--- config.mk ---
export PLATFORM = asap7
export DESIGN_NAME = operand2_imm_encoder
export DESIGN_NICKNAME = d
export VERILOG_FILES = /design/src/rtl/operand2_imm_encoder_pkg.sv /design/src/rtl/operand2_imm_encoder_rot_check.sv /design/src/rtl/operand2_imm_encoder.sv
export SDC_FILE = /design/constraint.sdc
export NUM_CORES = 1
export LEC_CHECK = 0
export BUFFER_PORTS_ARGS = -buffer_cell BUFx4_ASAP7_75t_R
export CAP_MARGIN = 10
export CORE_UTILIZATION = 50
export CORNER = TC
export DETAILED_ROUTE_END_ITERATION = 6
export PLACE_DENSITY = 0.75
export SLEW_MARGIN = 20
export SYNTH_ARGS = -nofsm -noshare
export SYNTH_HDL_FRONTEND = slang
export SYNTH_HIERARCHICAL = 1
export SYNTH_MINIMUM_KEEP_SIZE = 0
export SYNTH_SLANG_ARGS = --single-unit
--- constraint.sdc ---
# times in ps, capacitances in fF
create_clock -name clk -period 520 [get_ports clk]
set_input_delay 104 -clock clk [delete_from_list [all_inputs] [get_ports clk]]
set_output_delay 104 -clock clk [all_outputs]
set_load 1 [all_outputs]
--- src/rtl/operand2_imm_encoder_pkg.sv ---
// Shared definitions for the operand2 immediate encoder and the operand2 shifter.
// The rotate helper is the single rotate definition used by both encode and decode.
package operand2_imm_encoder_pkg;

    localparam int OP2_IMM_W   = 8;
    localparam int OP2_ROT_W   = 4;
    localparam int OP2_DATA_W  = 32;
    localparam logic [OP2_ROT_W-1:0] OP2_ROT_MAX = '1;

    typedef enum logic [1:0] {
        ST_IDLE   = 2'd0,
        ST_SEARCH = 2'd1,
        ST_DONE   = 2'd2
    } state_e;

    // Lossless 32-bit rotate-left; the upper half of the doubled word holds the result.
    function automatic logic [31:0] rol32(input logic [31:0] v, input logic [4:0] amt);
        logic [63:0] dbl;
        dbl = {v, v} << amt;
        return dbl[63:32];
    endfunction

endpackage

--- src/rtl/operand2_imm_encoder_rot_check.sv ---
// Combinational test of one rotation: does value ROL (2*k) fit in the low 8 bits?
// Also returns those low bits as the candidate imm8.
module operand2_rot_check
    import operand2_imm_encoder_pkg::*;
(
    input  logic [OP2_DATA_W-1:0] value,
    input  logic [OP2_ROT_W-1:0]  k,
    output logic                  hit,
    output logic [OP2_IMM_W-1:0]  imm8
);

    logic [OP2_DATA_W-1:0] cand;

    always_comb begin
        cand = rol32(value, {k, 1'b0});
        hit  = (cand[OP2_DATA_W-1:OP2_IMM_W] == '0);
        imm8 = cand[OP2_IMM_W-1:0];
    end

endmodule

--- src/rtl/operand2_imm_encoder.sv ---
// Iterative operand2 immediate encoder: one rotation per clock, smallest hit wins,
// with valid/ready handshakes on the constant input and the result output.
module operand2_imm_encoder
    import operand2_imm_encoder_pkg::*;
#(
    parameter int IMM_W  = 8,
    parameter int ROT_W  = 4,
    parameter int DATA_W = 32
) (
    input  logic                   clk,
    input  logic                   reset_n,
    input  logic                   in_valid,
    output logic                   in_ready,
    input  logic [DATA_W-1:0]      in_value,
    output logic                   out_valid,
    input  logic                   out_ready,
    output logic                   out_encodable,
    output logic [ROT_W+IMM_W-1:0] out_operand,
    output logic [ROT_W-1:0]       out_rot_tried
);

    state_e                   state_q, state_d;
    logic [ROT_W-1:0]         k_q;
    logic [DATA_W-1:0]        value_q;
    logic                     hit;
    logic [IMM_W-1:0]         imm8;
    logic                     encodable_q;
    logic [ROT_W+IMM_W-1:0]   operand_q;
    logic [ROT_W-1:0]         rot_tried_q;

    operand2_rot_check u_rot_check (
        .value (value_q),
        .k     (k_q),
        .hit   (hit),
        .imm8  (imm8)
    );

    always_ff @(posedge clk or negedge reset_n) begin
        if (!reset_n) begin
            state_q <= ST_IDLE;
        end else begin
            state_q <= state_d;
        end
    end

    always_comb begin
        state_d = state_q;
        case (state_q)
            ST_IDLE:   if (in_valid)                  state_d = ST_SEARCH;
            ST_SEARCH: if (hit || k_q == OP2_ROT_MAX) state_d = ST_DONE;
            ST_DONE:   if (out_ready)                 state_d = ST_IDLE;
            default:                                  state_d = ST_IDLE;
        endcase
    end

    // Search counter, latched constant and result registers; results persist until overwritten.
    always_ff @(posedge clk or negedge reset_n) begin
        if (!reset_n) begin
            k_q         <= '0;
            value_q     <= '0;
            encodable_q <= 1'b0;
            operand_q   <= '0;
            rot_tried_q <= '0;
        end else begin
            case (state_q)
                ST_IDLE: begin
                    if (in_valid) begin
                        value_q <= in_value;
                        k_q     <= '0;
                    end
                end
                ST_SEARCH: begin
                    if (hit) begin
                        operand_q   <= {k_q, imm8};
                        encodable_q <= 1'b1;
                        rot_tried_q <= k_q;
                    end else if (k_q == OP2_ROT_MAX) begin
                        operand_q   <= '0;
                        encodable_q <= 1'b0;
                        rot_tried_q <= k_q;
                    end else begin
                        k_q <= k_q + 1'b1;
                    end
                end
                default: ;
            endcase
        end
    end

    assign in_ready      = (state_q == ST_IDLE);
    assign out_valid     = (state_q == ST_DONE);
    assign out_encodable = encodable_q;
    assign out_operand   = operand_q;
    assign out_rot_tried = rot_tried_q;

endmodule

[Word-level counts from Yosys, hierarchy flattened]
Cells that the tools add are included.
Storage, ports and cells
  register bits after elaboration: 55
  input port bits: 36
  word-level logic and storage cells: 39
Cells by class
  add/sub/neg operators: 1
  eq/ne operators: 8
  shifts and indexed selects: 1
  muxes and demuxes: 14
  reductions and logical operators: 9
Operators by type and width (count)
  64-bit by 5-bit left shift with 64-bit output: 1
  24-bit logical NOT: 1
  12-bit 2-to-1 mux: 2
  4-bit 2-to-1 mux: 5
  2-bit != test, second input constant: 4
  4-bit case mux with 2 select lines: 1
  2-bit 2-to-1 mux: 3
  2-bit case mux with 3 select lines: 1
  4-bit by 1-bit adder with 4-bit output, second input constant: 1
  4-bit == test, second input constant: 1
  2-bit AND reduction: 2
  4-bit AND reduction: 1
  2-bit nonzero test: 2
  3-bit AND reduction: 1
  2-bit by 1-bit == test with 1-bit output, second input constant: 1
  2-bit == test, second input constant: 1
  2-bit logical NOT: 1
  1-bit 2-to-1 mux: 2
  2-bit by 1-bit != test with 1-bit output, second input constant: 1
  1-bit logical OR: 1

[Longest topological paths before layout]
Gate-level depths: netlist (run 1).
  word-level depth: 5
  depth in mapped cells: 15
  mapped depth without buffers: 11

[Modules after synthesis]
The synthesis (run 1) kept the hierarchy.
Modules (own cells, without submodules)
  operand2_imm_encoder: times used 1, cells each 251, area an instance 36.771 sq um, sequential area each 20.849 sq um
  operand2_rot_check: times used 1, cells each 248, area an instance 24.276 sq um, sequential area each 0.000 sq um

[Worst setup path after synthesis (run 1)]
No wires, ideal clock.
  path type: register -> register
  start point: register k_q[1]
  end point: register operand_q[5], in the netlist out_operand[5]
  library setup time: 18.8 ps
  data arrival time: 451.4 ps
  slack: 49.8 ps
  cell stages (with the launch flop): 16
  period minus slack after synthesis: 470.2 ps
  cells stage by stage: DFFASRHQNx1 INVx1 BUFx12f INVx8 BUFx12f AOI21x1 AO21x1 AND4x1 AND5x1 OA222x2 INVx1 OR3x1 BUFx3 BUFx4f OAI21x1 OA21x2
Between the ends
  word-level cells in the longest chain between the ends: 4
  elaborated cells between the ends (all ways): 6
  those cells by class: eq/ne (1); shift (1); mux (1); reduce/logical (3)
RTL lines
  start, declared: RTL line operand2_imm_encoder.sv:23  | logic [ROT_W-1:0] k_q;
  start signal, assigned: RTL line operand2_imm_encoder.sv:82  | k_q <= k_q + 1'b1;
  64-bit by 5-bit left shift with 64-bit output (*): RTL line operand2_imm_encoder_pkg.sv:19  | dbl = {v, v} << amt;
  24-bit logical NOT (*): RTL line operand2_imm_encoder_rot_check.sv:16  | hit = (cand[OP2_DATA_W-1:OP2_IMM_W] == '0);
  net hit: RTL line operand2_imm_encoder.sv:25  | logic hit;
  2-bit nonzero test (no source line)
  2-bit AND reduction (no source line)
  end signal, assigned: RTL line operand2_imm_encoder.sv:74  | operand_q <= {k_q, imm8};
  end, declared: RTL line operand2_imm_encoder.sv:28  | logic [ROT_W+IMM_W-1:0] operand_q;
Mark *: on every way through the listed nets, which the timed path passes. The rest lies on a longest branch.
A chain may end at the register's enable or synchronous reset.

[Final worst setup path (run 1)]
  start point: register k_q[1]
  end point: register operand_q[6], in the netlist out_operand[6]
Same word-level chain as after synthesis.

==> flow_metrics.tcl, run 1 <==
set metrics [dict create \
    synth.distinct_cells 34 \
    ctsResizeCount 0 \
    vias 4660 \
    die_w_um 13.0 \
    final_cells 671 \
    wire_per_inst_um 1.76 \
    num_rows 40 \
    crit_slowest_cell "DFFASRHQNx1" \
    cts_hold_buf 0 \
    vdd_drop_max_uv 5870 \
    startpoint_type "flip-flop" \
    grt_max_degree 56 \
    grt_pass1_wl_um 1970 \
    port_buffers 54 \
    synthTopCellsByCount "73 x INVx1, 60 x AO21x1, 55 x DFFASRHQNx1" \
    synth_area_um2 61.0 \
    grt_pass1_vias 4287 \
    synth.avg_cell_area_um2 0.122 \
    dp_hpwl_um 908 \
    rsz0062_at_grt "no" \
    hold_viol_final 0 \
    synth_top_cell_by_area "DFFASRHQNx1" \
    critPathTopFamily "compound AO/OA/AOI/OAI gates" \
    dp.cells 663 \
    clockBufferDepth 2 \
    maxSlewHeadroom_pct 50.8 \
    end_kind "flip-flop" \
    io_pins 55 \
    via_per_inst 6.94 \
    max_freq_mhz 2090 \
    ant_nets 0 \
    dieArea_um2 170 \
    p_leak_nw 52.4 \
    route.detailed.drc 0 \
    diodes 0 \
    cts_num_sinks 55 \
    timing.final.crit_share_pct 91.9 \
    required_ps 564 \
    p_per_area_nw_per_um2 13600 \
    clk_pin_slew_ps 31 \
    run_status "finished clean" \
    finalNetCount 626 \
    synth_flop_cell "DFFASRHQNx1" \
    drt_iter0_markers 145 \
    htree_levels 2 \
    crit_chain "INVx2, BUFx6f, INVx8, AOI21x1, AO21x1, AND4x1, AND5x1, OA222x2, INVx1, OR3x1, BUFx3, OAI21x1, OA21x2" \
    hp-class "reg2reg" \
    drt_pre_antenna_iters 4 \
    fillers 689 \
    fin_setup_tns_ps 0 \
    arrival_ps 522 \
    start_util_pct 51.3 \
    grtUsageTotal_pct 8.70 \
    cts_buffers 5 \
    maxCapViolCount 0 \
    finalCriticalPeriod_ps 478 \
    yosys_register_bits 55 \
    reg2regPathDepth 13 \
    ys_warn_count 33 \
    yosysMostFrequentCell "INVx1" \
    cts_tree "built" \
    async_flop_share_pct 100 \
    drt_wl_total_um 1180 \
    die_h_um 13.0 \
    gp_congestion 0.624 \
    path_max_fanout 39 \
    overflow 0 \
    cts-root-buf "BUFx4" \
    area_growth_pct 14.1 \
    insertion_delay_ps 61 \
    seq_area_frac_synth_pct 34.2 \
    synth_top_area_share_pct 34.2 \
    setup_violations 0 \
    hold_depth 1 \
    post-route-util_pct 58.6 \
    cp_num_cells 13 \
    drv_slew 0 \
    crit_type "reg2reg" \
    worst_slew_pin_slew_ps 158 \
    cts_setup_buffers 0 \
    drive_gt1_share_pct 35.9 \
    max_stage_delay_ps 69 \
    core_area_um2 119 \
    critPathBufInv 5 \
    netlist_instances 499 \
    synthTopCellsByArea "DFFASRHQNx1 34%, OA211x2 9.2%, AO21x1 8.6%" \
    skew_ps 4.51 \
]
## logic make-up after synthesis
family | after synthesis | synth area share, %
AOI/OAI and AO/OA | 182 | 31.8
xor gates and xnor gates | 1 | 0.263
buffers and inverters | 115 | 11.9
other | 1 | 0.0717
and+or+nand+nor | 145 | 21.8
DFF | 55 | 34.2
## final cells by class
cell class              instances  area, um2  share of cell area (%)
repair buffers                 67       6.77                    9.71
inverters                      78       3.60                    5.17
clock buffers                   7      0.758                    1.09
clock inverters                 1      0.102                   0.146
multi-input cells             328       32.9                    47.2
well taps                      80       2.33                    3.35
tie cells                      55       2.41                    3.45
flip-flops and latches         55       20.8                    29.9
## through the flow
step                worst slack (ps)  total power, mW  area [um2]  hold WS, ps
global route                    31.9            0.988        69.7         58.0
floorplan                       49.8            0.824        63.4         55.1
detailed placement              59.3            0.879        68.8         58.0
CTS                             51.3            0.945        69.7         56.8
finish                          41.9            0.949        69.7         56.3
global placement                65.6            0.873        68.8         57.9
## routing by layer
metal | wire length [um] | global-route usage (%) | up-vias
M4 | 131 | 2.40 | 28
M5 | 25 | 1.70 | 0
M1 | - | - | 1820
M6 | 0 | 0 | 0
M3 | 580 | 17.4 | 303
M7 | 0 | 0 | -
M2 | 441 | 21.1 | 2509
## final timing paths
| path | from | end | slack (ps) |
|---|---|---|---|
| max reg2reg | k_q[1]$_DFFE_PN0P_ | out_operand[6]$_DFFE_PN0P_ | 42 |
| min in group asynchronous | reset_n | out_rot_tried[1]$_DFFE_PN0P_ | 59 |
| min reg2reg | out_encodable$_DFFE_PN0P_ | out_encodable$_DFFE_PN0P_ | 56 |
| max in group asynchronous | reset_n | value_q[18]$_DFFE_PN0P_ | 418 |
| max | k_q[1]$_DFFE_PN0P_ | out_operand[6]$_DFFE_PN0P_ | 42 |
| min | out_encodable$_DFFE_PN0P_ | out_encodable$_DFFE_PN0P_ | 56 |
## layout by cell type (no fill, tap or decap), drive strengths merged
| cell type | count |
|---|---|
| INV | 79 |
| BUF | 74 |
| AO21 | 60 |
| DFFASRHQN | 55 |
| TIEHI | 55 |
| AND2 | 53 |
| OA211 | 48 |
| NAND2 | 26 |
| AOI21 | 26 |
| NOR2 | 25 |
| OA21 | 18 |
| OAI21 | 14 |
| OR3 | 13 |
| AO32 | 12 |
| OR2 | 8 |
| AND3 | 5 |
| AND5 | 5 |
| OR4 | 4 |
| AND4 | 4 |
| AOI211 | 2 |
| XNOR2 | 1 |
| OR5 | 1 |
| OA22 | 1 |
| NOR3 | 1 |
| OA222 | 1 |
## sequential cells by signal, indices dropped and copies added (netlist names)
register       count
out_operand       12
state_q            2
k_q                4
value_q           32
out_encodable      1
out_rot_tried      4
## power breakdown
group          internal [mW]  switching, mW
logic                  0.327          0.356
registers              0.173         0.0253
clock network         0.0271         0.0404
Note: power is estimated with default switching activity, not from simulation.
==> run 2, diff against run 1 <==
--- a/config.mk
+++ b/config.mk
@@ -5,7 +5,7 @@
 export SDC_FILE = /design/constraint.sdc
 export NUM_CORES = 1
 export LEC_CHECK = 0
-export BUFFER_PORTS_ARGS = -buffer_cell BUFx4_ASAP7_75t_R
+export BUFFER_PORTS_ARGS = -buffer_cell BUFx2_ASAP7_75t_R
 export CAP_MARGIN = 10
 export CORE_UTILIZATION = 50
 export CORNER = TC
==> constraint.sdc (replaced) <==
# times in ps, capacitances in fF
create_clock -name clk -period 490 [get_ports clk]
set_input_delay 98 -clock clk [delete_from_list [all_inputs] [get_ports clk]]
set_output_delay 98 -clock clk [all_outputs]
set_load 1 [all_outputs]
==> run 2 against run 1 <==
Effect of this change:
- critical path depth is the same
- first-iteration DRC count up 21%
- sequential cell count unchanged
- clock power fell by 8.9%
- non-clock buffer count is 2 higher
- power grew 5.3%
- combinational power increased by 6.3%
- clock-buffer cell count is 1 lower
- routed wire length down 0.25%
- utilization down 0.88 points
- critical endpoint is now out_operand[4]$_DFFE_PN0P_
- highest routed layer unchanged
==> flow_metrics.tcl, run 2 (synthesized netlist as in run 1, its figures left out) <==
set metrics [dict create \
    drt_wl_total_um 1180 \
    p_int_mw 0.551 \
    die_h_um 13.0 \
    regToRegStartpoint "k_q[1]$_DFFE_PN0P_" \
    grt_pass1_vias 4180 \
    area_growth_pct 12.4 \
    hold_viol_final 0 \
    route.detailed.drc 0 \
    skew_ps 4.26 \
    drt_iter0_markers 176 \
    diodes 0 \
    worst_slew_pin_slew_ps 161 \
    wire_per_inst_um 1.75 \
    cts_hold_buf 0 \
    insertion_delay_ps 59 \
    drv_slew 0 \
    io_pins 55 \
    required_ps 534 \
    p_leak_nw 49.8 \
    hp-class "in2async" \
    fillers 672 \
    seqCellArea_um2 20.8 \
    crit_chain "INVx2, BUFx6f, AND2x2, AOI21x1, AO21x1, AND4x1, AND5x1, OA222x2, INVx1, OR3x1, BUFx6f, OAI21x1, OA21x2" \
    startpoint_type "flip-flop" \
    vias 4619 \
    multiInputGateArea_um2 32.9 \
    htree_levels 2 \
    critPathBufInv 4 \
    swShare_pct 44.8 \
    comb_power_share_pct 72.7 \
    arrival_ps 505 \
    crit_slowest_cell "DFFASRHQNx1" \
    post-route-util_pct 57.7 \
    maxCapViolCount 0 \
    finalNetCount 628 \
    largest-register "value_q" \
    drive_gt1_share_pct 36.0 \
    reg2regPathDepth 13 \
    die_w_um 13.0 \
    rsz0062_at_grt "no" \
    reg2reg_setup_slack_ps 29 \
    largest_reg_flops 32 \
    clockBufferDepth 2 \
    via_per_inst 6.87 \
    path_max_fanout 28 \
    grt_pass1_wl_um 1930 \
    p_per_area_nw_per_um2 14600 \
    gp_congestion 0.598 \
    ctsResizeCount 0 \
    critPathTopFamily "simple AND/OR/NAND/NOR gates" \
    fin_setup_tns_ps 0 \
    core_area_um2 119 \
    start_util_pct 51.3 \
    port_buffers 54 \
    ant_nets 0 \
    cts_num_sinks 55 \
    layout_commonest_cell "INVx1" \
    drt_pre_antenna_iters 4 \
    cts_setup_buffers 0 \
    placed_cell_area_um2 67.5 \
    crit_top_cell "BUFx6f" \
    cts-root-buf "BUFx4" \
    setup_violations 0 \
    timing.final.crit_share_pct 94.1 \
    cts_buffers 5 \
    overflow 0 \
    grt_max_degree 56 \
    end_kind "flip-flop" \
    crit_type "reg2reg" \
    max_stage_delay_ps 68 \
    num_rows 40 \
    vdd_drop_max_uv 5680 \
    finalCriticalPeriod_ps 461 \
    maxSlewHeadroom_pct 49.7 \
    p_clk_share_pct 6.2 \
    max_freq_mhz 2170 \
    fin_area_um2 68.6 \
    r2r-end "out_operand[4]$_DFFE_PN0P_" \
    p_seq_share_pct 21.1 \
    dp_hpwl_um 908 \
    grtUsageTotal_pct 8.62 \
    layout_common_cells "72 x INVx1, 60 x AO21x1, 55 x BUFx2, 55 x DFFASRHQNx1, 55 x TIEHIx1" \
    run_status "finished clean" \
    cts_tree "built" \
    clk_pin_slew_ps 30 \
    dieArea_um2 170 \
    power_switching_mw 0.448 \
]
## run 2: cell count changes in the layout (fill, tap and decap cells not counted), sizes merged
cell  previous run  this run
BUF             74        75
## run 2: power by group through the flow
stage / registers [mW] / clock network, mW / logic (mW)
after global routing: 0.214 / 0.0663 / 0.757
after CTS: 0.211 / 0.0627 / 0.721
after floorplan: 0.209 / 0 / 0.666
after global placement: 0.215 / 0 / 0.712
after detailed placement: 0.215 / 0 / 0.719
final: 0.211 / 0.0616 / 0.726
## run 2: worst max-delay path by stage
stage | from | end | slack [ps] | depth (start not counted)
global placement | k_q[1]$_DFFE_PN0P_ | out_operand[6]$_DFFE_PN0P_ | 50 | 13
finish | k_q[1]$_DFFE_PN0P_ | out_operand[4]$_DFFE_PN0P_ | 29 | 13
floorplan | k_q[1]$_DFFE_PN0P_ | out_operand[5]$_DFFE_PN0P_ | 20 | 15
global route | k_q[1]$_DFFE_PN0P_ | out_operand[2]$_DFFE_PN0P_ | 15 | 13
CTS | k_q[1]$_DFFE_PN0P_ | out_operand[5]$_DFFE_PN0P_ | 35 | 13
detailed placement | k_q[1]$_DFFE_PN0P_ | out_operand[5]$_DFFE_PN0P_ | 42 | 13
## run 2: layout make-up
type | instances | share of cell area, %
sequential | 55 | 30.4
clock inverter | 1 | 0.106
multi-input combinational | 328 | 47.9
tie | 55 | 3.51
clock buffer | 6 | 0.850
timing repair buffer | 69 | 8.63
tap | 80 | 3.40
inverter | 78 | 5.25
## run 2: routing by layer
layer	wire [um]	part of all wire [%]	up-vias	track usage, %
M1	-	-	1823	-
M2	446	38	2456	21.3
M3	566	48	314	16.7
M4	139	12	26	2.45
M5	24	2.0	0	1.84
M6	0	0	0	0
M7	0	0	-	0
## run 2: per-stage QoR
stage               total power [mW]  setup slack [ps]  hold slack [ps]  instances
detailed placement             0.934              42.0             58.0        663
global placement               0.927              49.5             57.8        663
CTS                            0.995              35.4             53.0        670
global route                    1.04              15.3             39.6        672
finish                         0.999              28.9             38.2        672
floorplan                      0.874              19.8             55.1        553
## run 2: worst reg2reg max path, stage delays in order (launching register included)
cell	delay, ps
DFFASRHQNx1	68
INVx2	27
BUFx6f	36
AND2x2	32
AOI21x1	21
AO21x1	27
AND4x1	31
AND5x1	42
OA222x2	41
INVx1	14
OR3x1	33
BUFx6f	31
OAI21x1	18
OA21x2	24
==> run 3, diff against run 2 <==
--- a/config.mk
+++ b/config.mk
@@ -11,6 +11,7 @@
 export CORNER = TC
 export DETAILED_ROUTE_END_ITERATION = 6
 export PLACE_DENSITY = 0.75
+export RECOVER_POWER = 100
 export SLEW_MARGIN = 20
 export SYNTH_ARGS = -nofsm -noshare
 export SYNTH_HDL_FRONTEND = slang
==> run 3 against run 2 <==
Effect of this change:
- sequential cell count stayed put
- combinational power hardly changed
- sequential share of layout area is 0.17 points higher
- clock skew is 0.70 ps higher
- clock power hardly changed
- first-iteration DRC count is 14% lower
- fmax hardly changed
- critical path depth stayed put
- clock-buffer cell count stayed put
- power hardly changed
- non-clock buffer count stayed put
- critical path type unchanged
- critical endpoint unchanged
- highest routed layer unchanged
==> flow_metrics.tcl, run 3 (synthesized netlist as in run 1, its figures left out) <==
set metrics [dict create \
    io_pins 55 \
    end_kind "flip-flop" \
    grt_max_degree 56 \
    skew_ps 4.96 \
    arrival_ps 504 \
    max_freq_mhz 2170 \
    largest-register "value_q" \
    setup_violations 0 \
    clockBufferDepth 2 \
    diodes 0 \
    timing.final.crit_share_pct 94.1 \
    crit_type "reg2reg" \
    area_growth_pct 11.8 \
    grt_pass1_wl_um 1930 \
    hp-class "in2async" \
    required_ps 533 \
    htree_levels 2 \
    cts_buffers 5 \
    path_max_fanout 28 \
    num_rows 40 \
    dp_hpwl_um 908 \
    hold_viol_final 0 \
    wire_per_inst_um 1.75 \
    maxCapViolCount 0 \
    route.detailed.drc 0 \
    startpoint_type "flip-flop" \
    die_w_um 13.0 \
    ant_nets 0 \
    p_leak_nw 49.1 \
    ctsResizeCount 0 \
    worst_slew_pin_slew_ps 177 \
    maxSlewHeadroom_pct 44.8 \
    cts_hold_buf 0 \
    fin_setup_tns_ps 0 \
    holdWs_ps 37.4 \
    drt_pre_antenna_iters 4 \
    drv_slew 0 \
    layout_commonest_cell "INVx1" \
    p_per_area_nw_per_um2 14600 \
    layout_common_cells "73 x INVx1, 60 x AO21x1, 58 x BUFx2" \
    cts_tree "built" \
    insertion_delay_ps 60 \
    run_status "finished clean" \
    overflow 0 \
    core_area_um2 119 \
    finalNetCount 628 \
    rsz0062_at_grt "no" \
    drt_wl_total_um 1180 \
    dieArea_um2 170 \
    gp_congestion 0.598 \
    die_h_um 13.0 \
    finalCriticalPeriod_ps 461 \
    vias 4632 \
    start_util_pct 51.3 \
    cts_num_sinks 55 \
    port_buffers 54 \
    grtUsageTotal_pct 8.62 \
    via_per_inst 6.89 \
    drive_gt1_share_pct 35.8 \
    cts-root-buf "BUFx4" \
    largest_reg_flops 32 \
    cts_setup_buffers 0 \
    vdd_drop_max_uv 5680 \
    drt_iter0_markers 152 \
    clk_pin_slew_ps 30 \
    grt_pass1_vias 4180 \
]
-- run 3: cell types whose count changed in the layout (fill, tap and decap cells not counted) --
cell	before	now
BUFx2	55	58
BUFx12	1	0
BUFx12f	1	0
BUFx3	7	6
INVx1	72	73
INVx2	4	3
-- run 3: final cells by class --
cell class,count,area [um2]
Tap cell,80,2.33
Inverter,78,3.59
Tie cell,55,2.41
Clock inverter,1,0.0729
Timing Repair Buffer,69,5.55
Multi-Input combinational cell,328,32.9
Clock buffer,6,0.583
Fill cell,676,50.7
Sequential cell,55,20.8
-- run 3: final timing paths --
check                      cells after the start                       from                     endpoint  slack (ps)
max in group asynchronous                      3                    reset_n       value_q[4]$_DFFE_PN0P_         292
setup / recovery                              13         k_q[1]$_DFFE_PN0P_   out_operand[4]$_DFFE_PN0P_          29
min in group clk                               2               in_value[11]      value_q[11]$_DFFE_PN0P_          53
hold reg to reg                                1  out_encodable$_DFFE_PN0P_    out_encodable$_DFFE_PN0P_          56
setup reg to reg                              13         k_q[1]$_DFFE_PN0P_   out_operand[4]$_DFFE_PN0P_          29
hold / removal                                 1                    reset_n  out_operand[10]$_DFFE_PN0P_          37
-- run 3: critical path, stage by stage, from the launching register on --
cell and delay (ps):
DFFASRHQNx1 68, INVx2 27, BUFx6f 35, AND2x2 29, AOI21x1 21, AO21x1 27
AND4x1 31, AND5x1 42, OA222x2 41, INVx1 14, OR3x1 33, BUFx6f 31
OAI21x1 13, OA21x2 24
-- run 3: metal layers --
layer  routed length (um)  vias up  global-route usage, %
M7                      0        -                      0
M6                      0        0                      0
M5                     24        0                   1.84
M4                    141       26                   2.45
M3                    570      319                   16.7
M2                    441     2464                   21.3
M1                      -     1823                      -
-- run 3: metrics by stage --
step                cell area, um2  util [%]  instances  setup WS [ps]  power, mW
floorplan                     63.4         -        553           19.8      0.874
global placement              67.5      56.7        663           49.5      0.927
detailed placement            67.5      56.7        663           42.0      0.934
CTS                           68.1      57.3        670           35.4      0.995
global route                  68.2      57.4        672           15.3       1.04
finish                        68.2      57.4        672           29.0      0.998
-- run 3: power breakdown --
group	switching (mW)	leakage [nW]	internal [mW]
Sequential	0.0271	8.96	0.184
Clock	0.0401	0.742	0.0216
Combinational	0.380	39.4	0.345
